--- config.mk ---
export PLATFORM = ihp-sg13g2
export DESIGN_NAME = adc_temp_bcd_flat
export DESIGN_NICKNAME = d
export VERILOG_FILES = /design/src/rtl/adc_temp_bcd_if.sv /design/src/rtl/adc_temp_bcd.sv /design/src/flat_wrapper.sv
export SDC_FILE = /design/constraint.sdc
export NUM_CORES = 1
export LEC_CHECK = 0
export BUFFER_PORTS_ARGS = -buffer_cell sg13g2_buf_2
export CAP_MARGIN = 10
export CORE_MARGIN = 24
export CORE_UTILIZATION = 40
export CTS_BUF_LIST = sg13g2_buf_8
export CTS_CLUSTER_DIAMETER = 30
export CTS_CLUSTER_SIZE = 8
export DETAILED_ROUTE_END_ITERATION = 12
export SYNTH_ARGS = -nofsm -noshare
export SYNTH_HDL_FRONTEND = slang
export SYNTH_SLANG_ARGS = --single-unit
--- constraint.sdc ---
create_clock -name clk -period 4.06 [get_ports clk]
set_input_delay 0.406 -clock clk [delete_from_list [all_inputs] [get_ports clk]]
set_output_delay 0.406 -clock clk [all_outputs]
set_load 0.005 [all_outputs]
--- src/rtl/adc_temp_bcd_if.sv ---
// adc_temp_bcd_if: sample channel carrying raw ADC codes into adc_temp_bcd.
//   sample_valid  producer -> block : sample is present
//   sample        producer -> block : raw unsigned ADC code
//   sample_ready  block -> producer : block takes the sample on this edge
// The producer holds sample_valid/sample steady while sample_ready is low.
interface adc_temp_bcd_if #(
    parameter int ADC_W = 12
);
    logic             sample_valid;
    logic [ADC_W-1:0] sample;
    logic             sample_ready;

    modport master (output sample_valid, output sample, input  sample_ready);
    modport slave  (input  sample_valid, input  sample, output sample_ready);
endinterface

--- src/rtl/adc_temp_bcd.sv ---
// adc_temp_bcd: averages 2**AVG_LOG2 ADC samples, scales the average to
// degrees, saturates to DIGITS decimal digits and converts it to BCD with a
// bit-serial double-dabble. Each finished result is presented with a
// one-cycle bcd_valid_o strobe.
// Ports:
//   clk, rst      clock (rising edge), asynchronous active-high reset
//   s_if          sample channel (valid/ready), slave side
//   clear_i       synchronous abort/restart of averaging and conversion
//   bcd_out_o     result digits, [3:0] = least-significant digit
//   bcd_valid_o   one-cycle strobe; bcd_out_o/overflow_o just updated
//   overflow_o    last result was clamped to 10**DIGITS-1
//   busy_o        high while a result is being computed (SCALE/CONVERT/DONE)
module adc_temp_bcd #(
    parameter int ADC_W       = 12,
    parameter int AVG_LOG2    = 2,
    parameter int SCALE_MUL   = 5,
    parameter int SCALE_SHIFT = 3,
    parameter int DIGITS      = 4
) (
    input  logic                clk,
    input  logic                rst,
    adc_temp_bcd_if.slave       s_if,
    input  logic                clear_i,
    output logic [4*DIGITS-1:0] bcd_out_o,
    output logic                bcd_valid_o,
    output logic                overflow_o,
    output logic                busy_o
);
    localparam int BIN_W = ADC_W + 8;
    localparam int BCD_W = 4 * DIGITS;
    localparam int ACC_W = ADC_W + AVG_LOG2;
    localparam int CNT_W = AVG_LOG2 + 1;
    localparam int BIT_W = $clog2(BIN_W + 1);
    localparam int NSAMP = 2 ** AVG_LOG2;
    localparam logic [BIN_W-1:0] MAXV = BIN_W'(10 ** DIGITS - 1);

    typedef enum logic [1:0] {ACCUM, SCALE, CONVERT, DONE} state_t;

    state_t             state_q, state_d;
    logic [ACC_W-1:0]   acc_q, acc_d;
    logic [CNT_W-1:0]   count_q, count_d;
    logic [BIN_W-1:0]   bin_q, bin_d;
    logic [BCD_W-1:0]   bcd_q, bcd_d;
    logic [BIT_W-1:0]   bit_q, bit_d;
    logic               ovf_pend_q, ovf_pend_d;
    logic [BCD_W-1:0]   bcd_out_q, bcd_out_d;
    logic               ovf_q, ovf_d;
    logic               bcd_valid_q, bcd_valid_d;

    logic               ready;
    logic               accept;
    logic [ADC_W-1:0]   avg;
    logic [BIN_W-1:0]   prod;
    logic [BIN_W-1:0]   scaled;
    logic [BCD_W-1:0]   adj;

    assign ready             = (state_q == ACCUM) && !clear_i;
    assign accept            = s_if.sample_valid && ready;
    assign s_if.sample_ready = ready;
    assign busy_o            = (state_q != ACCUM);
    assign bcd_out_o         = bcd_out_q;
    assign overflow_o        = ovf_q;
    assign bcd_valid_o       = bcd_valid_q;

    // Truncating average; the product cannot exceed BIN_W bits as SCALE_MUL <= 255.
    assign avg    = acc_q[ACC_W-1:AVG_LOG2];
    assign prod   = BIN_W'(avg) * BIN_W'(SCALE_MUL);
    assign scaled = prod >> SCALE_SHIFT;

    // Double-dabble correction: any nibble >= 5 gets +3 before the shift so it
    // carries correctly into the next decimal digit.
    always_comb begin
        adj = bcd_q;
        for (int i = 0; i < DIGITS; i++) begin
            if (bcd_q[4*i +: 4] >= 4'd5)
                adj[4*i +: 4] = bcd_q[4*i +: 4] + 4'd3;
        end
    end

    always_comb begin
        state_d     = state_q;
        acc_d       = acc_q;
        count_d     = count_q;
        bin_d       = bin_q;
        bcd_d       = bcd_q;
        bit_d       = bit_q;
        ovf_pend_d  = ovf_pend_q;
        bcd_out_d   = bcd_out_q;
        ovf_d       = ovf_q;
        bcd_valid_d = 1'b0;

        case (state_q)
            ACCUM: begin
                if (accept) begin
                    acc_d   = acc_q + ACC_W'(s_if.sample);
                    count_d = count_q + CNT_W'(1);
                    if (count_q == CNT_W'(NSAMP - 1))
                        state_d = SCALE;
                end
            end
            SCALE: begin
                if (scaled > MAXV) begin
                    bin_d      = MAXV;
                    ovf_pend_d = 1'b1;
                end else begin
                    bin_d      = scaled;
                    ovf_pend_d = 1'b0;
                end
                bcd_d   = '0;
                bit_d   = '0;
                state_d = CONVERT;
            end
            CONVERT: begin
                {bcd_d, bin_d} = {adj[BCD_W-2:0], bin_q, 1'b0};
                bit_d          = bit_q + BIT_W'(1);
                if (bit_q == BIT_W'(BIN_W - 1))
                    state_d = DONE;
            end
            DONE: begin
                bcd_out_d   = bcd_q;
                ovf_d       = ovf_pend_q;
                bcd_valid_d = 1'b1;
                acc_d       = '0;
                count_d     = '0;
                state_d     = ACCUM;
            end
            default: state_d = ACCUM;
        endcase

        // Clear aborts everything in flight; a result already in DONE is
        // still delivered because its update was set up above.
        if (clear_i) begin
            state_d = ACCUM;
            acc_d   = '0;
            count_d = '0;
        end
    end

    always_ff @(posedge clk or posedge rst) begin
        if (rst) begin
            state_q     <= ACCUM;
            acc_q       <= '0;
            count_q     <= '0;
            bin_q       <= '0;
            bcd_q       <= '0;
            bit_q       <= '0;
            ovf_pend_q  <= 1'b0;
            bcd_out_q   <= '0;
            ovf_q       <= 1'b0;
            bcd_valid_q <= 1'b0;
        end else begin
            state_q     <= state_d;
            acc_q       <= acc_d;
            count_q     <= count_d;
            bin_q       <= bin_d;
            bcd_q       <= bcd_d;
            bit_q       <= bit_d;
            ovf_pend_q  <= ovf_pend_d;
            bcd_out_q   <= bcd_out_d;
            ovf_q       <= ovf_d;
            bcd_valid_q <= bcd_valid_d;
        end
    end
endmodule
--- src/flat_wrapper.sv ---
// flat-port wrapper written by rule: the top's interface ports become plain ports
module adc_temp_bcd_flat 
#(
    parameter int ADC_W       = 12,
    parameter int AVG_LOG2    = 2,
    parameter int SCALE_MUL   = 5,
    parameter int SCALE_SHIFT = 3,
    parameter int DIGITS      = 4
)
  (clk, rst, clear_i, bcd_out_o, bcd_valid_o, overflow_o, busy_o, s_if_sample_valid, s_if_sample, s_if_sample_ready);
  adc_temp_bcd_if #(.ADC_W(ADC_W)) s_if_i ();
  input  logic clk;
  input  logic rst;
  input  logic clear_i;
  output logic [4*DIGITS-1:0] bcd_out_o;
  output logic bcd_valid_o;
  output logic overflow_o;
  output logic busy_o;
  input wire logic [$bits(s_if_i.sample_valid)-1:0] s_if_sample_valid;
  input wire logic [$bits(s_if_i.sample)-1:0] s_if_sample;
  output wire logic [$bits(s_if_i.sample_ready)-1:0] s_if_sample_ready;
  assign s_if_i.sample_valid = s_if_sample_valid;
  assign s_if_i.sample = s_if_sample;
  assign s_if_sample_ready = s_if_i.sample_ready;
  adc_temp_bcd #(.ADC_W(ADC_W), .AVG_LOG2(AVG_LOG2), .SCALE_MUL(SCALE_MUL), .SCALE_SHIFT(SCALE_SHIFT), .DIGITS(DIGITS)) u_core (.clk(clk), .rst(rst), .s_if(s_if_i), .clear_i(clear_i), .bcd_out_o(bcd_out_o), .bcd_valid_o(bcd_valid_o), .overflow_o(overflow_o), .busy_o(busy_o));
endmodule
==> results of run 1 <==
-- kinds of logic (layout without fill, tap and decap cells) --
family                 Yosys count  after routing
AND/OR/NAND/NOR                223            223
AO/OA/AOI/OAI                  203            203
buffers and inverters           97            151
flip-flops                      77             77
XOR/XNOR                        32             32
multiplexers                    13             13
other                            1              1
-- through the flow --
stage	hold slack, ns	power (mW)	utilization, %
after floorplan	0.270	1.50	-
after CTS	0.284	2.07	43.6
after global routing	0.311	2.15	43.6
final	0.279	2.06	43.6
after detailed placement	0.276	1.55	41.8
after global placement	0.271	1.54	41.8
-- layout make-up --
type | instances | area share [%]
Clock buffer | 17 | 4.13
Clock inverter | 3 | 0.168
Inverter | 40 | 2.38
Multi-Input combinational cell | 471 | 46.9
Sequential cell | 77 | 38.9
Tie cell | 1 | 0.0748
Timing Repair Buffer | 91 | 7.45
-- per-layer routing --
layer / global-route usage (%) / share of wire (%)
Metal2: 14.3 / 54
Metal3: 8.62 / 44
Metal4: 0.0789 / 2.7
Metal5: 0 / 0.076
-- state kept, by name, summed over array words and instances (netlist names) --
| signal | count |
|---|---|
| u_core.bin_q | 20 |
| u_core.bcd_valid_o | 1 |
| u_core.bcd_q | 16 |
| u_core.bit_q | 5 |
| u_core.acc_q | 14 |
| u_core.state_q | 2 |
| u_core.count_q | 3 |
| u_core.bcd_out_o | 16 |
-- power breakdown --
part | switching, mW | internal, mW | total [mW]
logic | 0.167 | 0.144 | 0.310
registers | 0.0612 | 1.18 | 1.24
clock network | 0.201 | 0.306 | 0.509
-- synth_stat cells (all sizes together) --
master and number:
nand2b 12, nand3 19, and4 1, a22oi 19
a21o 11, and2 18, inv 40, nand2 65
and3 5, o21ai 110, nand3b 5, xnor2 25
nor3 16, or2 9, nor4 1, tielo 1
xor2 7, or3 3, a21oi 55, mux2 13
nor2 54, dfrbpq 77, nor2b 9, buf 57
nand4 6, a221oi 8
-- critical path: cells and delay by family (launching register included) --
kind,cells,cell delay (ns)
flops,1,0.23
compound gates,8,0.99
simple gates,2,0.25
buf+inv,2,0.32
-- path summary, 6_finish.rpt --
kind                                                       start                          endpoint  slack, ns
worst max-delay path                 u_core.acc_q[6]$_DFFE_PP0P_      u_core.bin_q[10]$_DFFE_PP0P_       2.14
worst min-delay path            u_core.bcd_out_o[10]$_DFFE_PP0P_  u_core.bcd_out_o[10]$_DFFE_PP0P_       0.28
worst max register to register       u_core.acc_q[6]$_DFFE_PP0P_      u_core.bin_q[10]$_DFFE_PP0P_       2.14
worst min register to register  u_core.bcd_out_o[10]$_DFFE_PP0P_  u_core.bcd_out_o[10]$_DFFE_PP0P_       0.28
max in group asynchronous                                    rst  u_core.bcd_out_o[12]$_DFFE_PP0P_       2.58
min in group asynchronous                                    rst      u_core.bin_q[11]$_DFFE_PP0P_       0.49
==> out/metrics.cfg, run 1 <==
[outcome]
status = complete, but fails checks
violations = max-fanout violations

[timing]
tns_ns = 0
fin_crit_ns = 1.92
max_freq_mhz = 521
finalSetupViolations = 0
worst_clock_skew_ns = 0.00406
hold_viol_final = 0
rsz0062_at_grt = no
fin_ws_ns = 2.14
maxSlewHeadroom_pct = 89.5
tightestPinTransition_ns = 0.263
slew_violations = 0
fanout_violations = 1
post-route-period-util_pct = 47.3

[clocking]
cts_buffers = 17
cts_setup_buffers = 0
post_cts_resize_count = 0
cts_tree = done
clockRootBuffer = buf_8
cts_buffer_depth = 2
cts-htree-levels = 4
cts.sinks = 77
clk_pin_slew_ns = 0.03
cts_hold_buf = 0
clock_latency_ns = 0.23

[worst_hold_path]
holdPathStages = 2
hold_class = flop to flop

[logic_synthesis]
yosys-top-cells-area = dfrbpq_1 (41%), o21ai_1 (11%), a21oi_1 (5.3%)
ys_types = 34
netlist_instances = 646
synth-seq-cells = 77
syn_avg_cell_area_um2 = 14.1
synth-simple-area-share_pct = 20.6
syn_nets = 662
yosys.area.top_type = dfrbpq_1
synth-seq-area-share_pct = 41.3
synth.mux.area_fraction_pct = 2.58
synth_comb_area_leader = compound AO/OA/AOI/OAI gates
synth_top_area_share_pct = 41.3
yosys_warnings = 1
synth_area_um2 = 9130
synth_xor_area_share_pct = 5.09
synth_compound_area_share_pct = 21.6

[critical_path]
cp.required_ns = 4.16
critPathArrivalTime_ns = 2.02
cp_cell_sequence = buf_1 > buf_1 > o21ai_1 > a221oi_1 > o21ai_1 > a21oi_1 > nor2_1 > o21ai_1 > nand3_1 > a21o_1 > a21oi_1 > a21oi_1
critPathKind = flop to flop
path_max_fanout = 8
crit_path_end_kind = flop
critPathSlowestCell = a221oi_1
rr_worst_depth = 12
critPathLaunchType = flop
cpPeakStageDelay_ns = 0.25

[route]
routedLengthmetal2_um = 8520
antenna_left = 0
vias_per_cell = 6.37
drt_iter0_drc = 225
wl_metal3_um = 6900
wire_per_inst_um = 22.7
wl_metal4_um = 426
wl_um = 15900
drtPass1Iterations = 4
route.detailed.drc = 0
via_count = 4459

[layout]
final_common_cell = o21ai_1
fill_cells = 1372
final_nets = 715
syn2layout_area_growth_pct = 6.22
layout_common_cells = o21ai_1 (110), dfrbpq_1 (77), nand2_1 (65)
drive_above_1_share_pct = 8.00
finalNonFillerCells = 700
regArea_um2 = 3770
final_area_um2 = 9700
diodes = 0
multi_input_area_um2 = 4550

[floorplanning]
coreArea_um2 = 22200
start_util_pct = 41.1
dieArea_um2 = 39600
dieWidth_um = 199
die_y_um = 199
ioPinCount = 36
taps = 0
num_rows = 39

[pwr]
power.density_nw_per_um2 = 212
irDropWorstVdd_mv = 2.45
leakagePower_nw = 823

[placement]
pre_cts_ws_ns = 1.94
dp.cells = 680
dp_hpwl_um = 12400
io_buffers = 34
place_area_um2 = 9280
gp_congestion = 0.494

[run]
drv_cap = 0

[grt]
gr-usage-all-layers_pct = 5.59
grt_max_degree = 17
grt_pass1_vias = 4537
overflow = 0
grt_pass1_wl_um = 26600
antenna_found_initial = 0

Note: power is estimated with default switching activity, not from simulation.
==> run 2: changes to the inputs <==
clock period = 2 ns   (was 4.06 ns; I/O delays follow)
==> out/metrics.cfg, run 2 (synthesis results as in run 1) <==
[outcome]
status = complete, but fails checks  ; unchanged
violations = max-fanout violations  ; unchanged

[layout]
largest_reg_flops = 20  ; unchanged
top_register = u_core.bin_q  ; unchanged
diodes = 0  ; unchanged
finalNonFillerCells = 702  ; was 700
multi_input_area_um2 = 4550  ; unchanged
regArea_um2 = 3770  ; unchanged
final_nets = 717  ; was 715
final_common_cell = o21ai_1  ; unchanged
final_area_um2 = 9720  ; was 9700 µm²
drive_above_1_share_pct = 8.55  ; was 8.00%
fill_cells = 1365  ; was 1372
syn2layout_area_growth_pct = 6.46  ; was 6.22%
layout_common_cells = o21ai_1 (110), dfrbpq_1 (77), nand2_1 (65)  ; unchanged

[placement]
place_area_um2 = 9300  ; was 9280 µm²
dp_hpwl_um = 12400  ; about the same
dp.cells = 682  ; was 680
io_buffers = 34  ; unchanged
gp_congestion = 0.495  ; was 0.494

[grt]
overflow = 0  ; unchanged
grt_pass1_wl_um = 26600  ; about the same
grt_max_degree = 17  ; unchanged
gr-usage-all-layers_pct = 5.56  ; was 5.59%
antenna_found_initial = 0  ; unchanged
grt_pass1_vias = 4510  ; was 4537

[pwr]
irDropWorstVdd_mv = 10.6  ; was 2.45 mV
power_frac_comb_pct = 15.3  ; was 15.1%
power.density_nw_per_um2 = 430  ; was 212 nW/µm²
pwr-share-clk_pct = 24.6  ; was 24.7%
power.internal_mw = 3.30  ; was 1.63 mW
leakagePower_nw = 825  ; was 823 nW
p_switching_mw = 0.877  ; was 0.429 mW
swShare_pct = 21.0  ; was 20.9%
seqPwrFrac_pct = 60.1  ; was 60.2%

[clocking]
cts_buffer_depth = 2  ; unchanged
post_cts_resize_count = 0  ; unchanged
clockRootBuffer = buf_8  ; unchanged
clock_latency_ns = 0.23  ; about the same
cts.sinks = 77  ; unchanged
cts_tree = done  ; unchanged
clk_pin_slew_ns = 0.03  ; about the same
cts_buffers = 17  ; unchanged
cts_setup_buffers = 0  ; unchanged
cts_hold_buf = 0  ; unchanged
cts-htree-levels = 4  ; unchanged

[timing]
tightestPinTransition_ns = 0.270  ; was 0.263 ns
tns_ns = 0  ; unchanged
finalSetupViolations = 0  ; unchanged
post-route-period-util_pct = 89.4  ; was 47.3%
maxSlewHeadroom_pct = 89.2  ; was 89.5%
max_freq_mhz = 559  ; was 521 MHz
timing.hold.ws_ns = 0.138  ; was 0.279 ns
worst_clock_skew_ns = 0.00831  ; was 0.00406 ns
hold_viol_final = 0  ; unchanged
slew_violations = 0  ; unchanged
fanout_violations = 1  ; unchanged
rsz0062_at_grt = no  ; unchanged
fin_crit_ns = 1.79  ; was 1.92 ns

[route]
wl_metal4_um = 437  ; was 426 µm
routedLengthmetal2_um = 8390  ; was 8520 µm
vias_per_cell = 6.38  ; was 6.37
wl_metal3_um = 7170  ; was 6900 µm
drt_iter0_drc = 281  ; was 225
wl_um = 16000  ; was 15900 µm
wire_per_inst_um = 22.8  ; was 22.7 µm
drtPass1Iterations = 4  ; unchanged
via_count = 4480  ; was 4459
route.detailed.drc = 0  ; unchanged
antenna_left = 0  ; unchanged

[floorplanning]
coreArea_um2 = 22200  ; unchanged
start_util_pct = 41.1  ; unchanged
num_rows = 39  ; unchanged
dieWidth_um = 199  ; unchanged
ioPinCount = 36  ; unchanged
taps = 0  ; unchanged
dieArea_um2 = 39600  ; unchanged
die_y_um = 199  ; unchanged

[critical_path]
cp.required_ns = 2.10  ; was 4.16 ns
critPathArrivalTime_ns = 1.89  ; was 2.02 ns
crit_path_end_kind = flop  ; unchanged
critPathLaunchType = flop  ; unchanged
path_max_fanout = 7  ; was 8
critPathKind = flop to flop  ; unchanged

[run]
drv_cap = 0  ; unchanged

[worst_hold_path]
hold_class = primary input to flop  ; was flop to flop

## run 2: cell types whose count changed in the layout (fill, tap and decap cells not counted)
cell and change:
buf_2 +4, buf_1 -2
## run 2: per-stage QoR
step	util [%]	worst slack, ns	power (mW)
final	43.7	0.212	4.18
after global routing	43.7	0.0678	4.37
after CTS	43.7	0.222	4.20
after detailed placement	41.9	0.186	3.16
after global placement	41.9	0.252	3.13
after floorplan	-	0.254	3.05
## run 2: area by class of cell
type	instances	share of cell area, %
multi-input combinational	471	46.8
tie	1	0.0747
clock buffer	17	4.13
clock inverter	3	0.168
timing repair buffer	93	7.65
sequential	77	38.8
inverter	40	2.37
## run 2: worst paths after layout
path,to,cells past startpoint,slack [ns],startpoint
worst max register to register,u_core.acc_q[10]$_DFFE_PP0P_,11,0.21,u_core.acc_q[2]$_DFFE_PP0P_
max in group asynchronous,u_core.bcd_out_o[3]$_DFFE_PP0P_,5,1.07,rst
min in group asynchronous,u_core.bin_q[7]$_DFFE_PP0P_,2,0.34,rst
worst min-delay path,u_core.acc_q[0]$_DFFE_PP0P_,2,0.14,clear_i
worst max-delay path,u_core.acc_q[10]$_DFFE_PP0P_,11,0.21,u_core.acc_q[2]$_DFFE_PP0P_
worst min register to register,u_core.bcd_out_o[10]$_DFFE_PP0P_,2,0.29,u_core.bcd_out_o[10]$_DFFE_PP0P_
## run 2: per-layer routing
| layer | vias to the layer above | global-route usage, % | share of wire (%) |
|---|---|---|---|
| Metal4 | 0 | 0.113 | 2.7 |
| Metal3 | 99 | 8.93 | 45 |
| Metal2 | 2022 | 13.7 | 52 |
| Metal5 | - | 0 | 0 |
| Metal1 | 2359 | - | - |
## run 2: power groups by stage
stage / Combinational, mW / Clock (mW) / Sequential (mW)
6_report: 0.640 / 1.03 / 2.51
5_1_grt: 0.719 / 1.11 / 2.53
4_1_cts: 0.636 / 1.05 / 2.51
3_5_place_dp: 0.633 / 0 / 2.53
3_3_place_gp: 0.606 / 0 / 2.52
2_1_floorplan: 0.587 / 0 / 2.47
## run 2: worst max-delay path, stage by stage, from the launching register on
cell and delay, ns:
dfrbpq_1 0.25, buf_1 0.14, o21ai_1 0.12, o21ai_1 0.21, nand3_1 0.18, o21ai_1 0.08, nand3_1 0.12, buf_1 0.14
a21oi_2 0.12, xnor2_1 0.12, a21oi_1 0.09, o21ai_1 0.08
==> run 3: changes to the inputs <==
ABC_AREA = 1   (was unset)
clock period = 1.88 ns   (was 2 ns; I/O delays follow)
==> out/metrics.cfg, run 3 <==
[clocking]
cts.sinks = 77  ; unchanged
cts-htree-levels = 4  ; unchanged
clock_latency_ns = 0.23  ; about the same
post_cts_resize_count = 0  ; unchanged
cts_setup_buffers = 0  ; unchanged
cts_buffer_depth = 2  ; unchanged
clk_pin_slew_ns = 0.03  ; about the same
cts_tree = done  ; unchanged
cts_buffers = 17  ; unchanged
clockRootBuffer = buf_8  ; unchanged
cts_hold_buf = 0  ; unchanged

[critical_path]
critPathKind = flop to flop  ; unchanged
crit_path_end_kind = flop  ; unchanged
cp.required_ns = 1.99  ; was 2.10 ns
critPathArrivalTime_ns = 1.78  ; was 1.89 ns
rr_worst_depth = 17  ; was 11
path_max_fanout = 5  ; was 7
rr_endpoint = u_core.bin_q[11]$_DFFE_PP0P_  ; was u_core.acc_q[10]$_DFFE_PP0P_
critPathLaunchType = flop  ; unchanged
reg2reg_from = u_core.acc_q[3]$_DFFE_PP0P_  ; was u_core.acc_q[2]$_DFFE_PP0P_
reg2reg_slack_ns = 0.21  ; about the same

[logic_synthesis]
synth-seq-area-share_pct = 50.0  ; was 41.3%
synth_top_area_share_pct = 50.0  ; was 41.3%
yosys.area.top_type = dfrbpq_1  ; unchanged
synth_area_um2 = 7550  ; was 9130 µm²
yosys-top-cells-area = dfrbpq_1 (50%), nand2_1 (9.7%), o21ai_1 (9.0%)  ; was dfrbpq_1 (41%), o21ai_1 (11%), a21oi_1 (5.3%)
syn_nets = 532  ; was 662
synth-seq-cells = 77  ; unchanged
netlist_instances = 516  ; was 646
synth_comb_area_leader = simple AND/OR/NAND/NOR gates  ; was compound AO/OA/AOI/OAI gates
yosys_warnings = 1  ; unchanged
synth-simple-area-share_pct = 23.8  ; was 20.6%
synth_compound_area_share_pct = 14.7  ; was 21.6%
synth_flop_cell = dfrbpq_1  ; unchanged
synth_xor_area_share_pct = 4.61  ; was 5.09%
yosysMostFrequentCell = nand2_1  ; was o21ai_1
ys_types = 27  ; was 34
synth_common_cells = nand2_1 (101), dfrbpq_1 (77), o21ai_1 (75)  ; was o21ai_1 (110), dfrbpq_1 (77), nand2_1 (65)
syn_avg_cell_area_um2 = 14.6  ; was 14.1 µm²
synth.mux.area_fraction_pct = 0  ; was 2.58%

[floorplanning]
num_rows = 35  ; was 39
start_util_pct = 41.6  ; was 41.1%
dieWidth_um = 185  ; was 199 µm
dieArea_um2 = 34400  ; was 39600 µm²
die_y_um = 185  ; was 199 µm
ioPinCount = 36  ; unchanged
taps = 0  ; unchanged
coreArea_um2 = 18200  ; was 22200 µm²

[worst_hold_path]
hold_class = primary input to flop  ; unchanged
min_to = u_core.state_q[1]$_DFFE_PP0P_  ; was u_core.acc_q[0]$_DFFE_PP0P_
holdPathStages = 2  ; unchanged
min-delay-start = clear_i  ; unchanged

[placement]
io_buffers = 34  ; unchanged
place_area_um2 = 7900  ; was 9300 µm²
dp.cells = 561  ; was 682
dp_hpwl_um = 9800  ; was 12400 µm
gp_congestion = 0.470  ; was 0.495

[grt]
overflow = 0  ; unchanged
gr-usage-all-layers_pct = 5.22  ; was 5.56%
grt_max_degree = 17  ; unchanged
antenna_found_initial = 0  ; unchanged
grt_pass1_vias = 3595  ; was 4510
grt_pass1_wl_um = 21200  ; was 26600 µm

[timing]
fin_crit_ns = 1.67  ; was 1.79 ns
finalSetupViolations = 0  ; unchanged
fanout_violations = 1  ; unchanged
worst_clock_skew_ns = 0.00569  ; was 0.00831 ns
hold_viol_final = 0  ; unchanged
maxSlewHeadroom_pct = 89.5  ; was 89.2%
tns_ns = 0  ; unchanged
rsz0062_at_grt = no  ; unchanged
tightestPinTransition_ns = 0.263  ; was 0.270 ns
max_freq_mhz = 599  ; was 559 MHz
slew_violations = 0  ; unchanged
post-route-period-util_pct = 88.8  ; was 89.4%

[route]
antenna_left = 0  ; unchanged
routedLengthmetal2_um = 6820  ; was 8390 µm
drtPass1Iterations = 4  ; unchanged
via_count = 3463  ; was 4480
wl_metal3_um = 5530  ; was 7170 µm
wl_metal4_um = 131  ; was 437 µm
top_layer_used = Metal4  ; unchanged
drt_iter0_drc = 169  ; was 281
wl_um = 12500  ; was 16000 µm
route.detailed.drc = 0  ; unchanged
vias_per_cell = 5.96  ; was 6.38
wire_per_inst_um = 21.5  ; was 22.8 µm

[layout]
largest_reg_flops = 20  ; unchanged
fin_util_pct = 45.8  ; was 43.7%
layout_common_cells = nand2_1 (101), dfrbpq_1 (76), o21ai_1 (75)  ; was o21ai_1 (110), dfrbpq_1 (77), nand2_1 (65)
final_common_cell = nand2_1  ; was o21ai_1
fill_cells = 1106  ; was 1365
final_nets = 596  ; was 717
top_register = u_core.bin_q  ; unchanged
diodes = 0  ; unchanged
finalNonFillerCells = 581  ; was 702
drive_above_1_share_pct = 12.9  ; was 8.55%
final_area_um2 = 8320  ; was 9720 µm²
syn2layout_area_growth_pct = 10.1  ; was 6.46%

[pwr]
power_mw = 4.25  ; was 4.18 mW
irDropWorstVdd_mv = 8.62  ; was 10.6 mV
leakagePower_nw = 650  ; was 825 nW
power.density_nw_per_um2 = 511  ; was 430 nW/µm²

[run]
drv_cap = 0  ; unchanged

[outcome]
status = complete, but fails checks  ; unchanged
violations = max-fanout violations  ; unchanged

[run 3: cell types whose count changed after synthesis, moves of 16 or more]
cell	delta
a21oi_1	-33
and2_1	-16
buf_1	-22
inv_1	+16
nand2_1	+36
nand2_2	+17
o21ai_1	-35
[run 3: critical path, cell delays in order (launching register included)]
cell      delay, ns
dfrbpq_1       0.22
xnor2_1        0.14
nor3_2         0.10
a21oi_1        0.07
nor2_2         0.09
nand2_2        0.06
nand2_1        0.06
nand2_2        0.06
nand2_2        0.05
nand3_1        0.07
nand2_1        0.07
nand2_2        0.07
nand2b_1       0.08
nand2_1        0.06
nand2_1        0.06
nand3_1        0.10
a21oi_1        0.10
nand2b_1       0.08
[run 3: worst max-delay path by stage]
stage | startpoint | endpoint | slack [ns]
after floorplan | rst | u_core.acc_q[0]$_DFFE_PP0P_ | 0.15
after global placement | s_if_sample[0] | u_core.acc_q[13]$_DFFE_PP0P_ | 0.22
after detailed placement | s_if_sample[0] | u_core.acc_q[13]$_DFFE_PP0P_ | 0.19
after CTS | u_core.acc_q[5]$_DFFE_PP0P_ | u_core.bin_q[11]$_DFFE_PP0P_ | 0.19
after global routing | u_core.acc_q[3]$_DFFE_PP0P_ | u_core.bin_q[10]$_DFFE_PP0P_ | 0.02
final | u_core.acc_q[3]$_DFFE_PP0P_ | u_core.bin_q[11]$_DFFE_PP0P_ | 0.21
[run 3: cells by family (layout without fill, tap and decap cells)]
kind of cell / Yosys count / in the layout
flip-flops: 77 / 77
buffers and inverters: 78 / 143
other: 1 / 1
AND/OR/NAND/NOR: 219 / 219
XOR/XNOR: 24 / 24
AO/OA/AOI/OAI: 117 / 117
[run 3: report_power, final]
group          total, mW  internal [mW]  switching, mW
Combinational      0.584          0.219          0.365
Sequential          2.59           2.49         0.0974
Clock               1.08          0.661          0.417
Total               4.25           3.37          0.879
[run 3: through the flow]
step	setup WS, ns	hold WS (ns)
floorplan	0.146	0.244
global route	0.0200	0.116
detailed placement	0.188	0.278
CTS	0.190	0.115
global placement	0.221	0.277
finish	0.210	0.124
[run 3: area by class of cell]
class / count / area, µm² / area share (%)
clock buffers: 17 / 401 / 4.82
multi-input cells: 360 / 3260 / 39.2
repair buffers: 67 / 548 / 6.59
flip-flops and latches: 77 / 3770 / 45.4
inverters: 56 / 310 / 3.73
tie cells: 1 / 7.26 / 0.0873
clock inverters: 3 / 16.3 / 0.196
[run 3: metal layers]
metal   up-vias  track usage [%]
Metal5        -                0
Metal4        0                0
Metal3       29             8.47
Metal2     1572             12.9
Metal1     1862                -
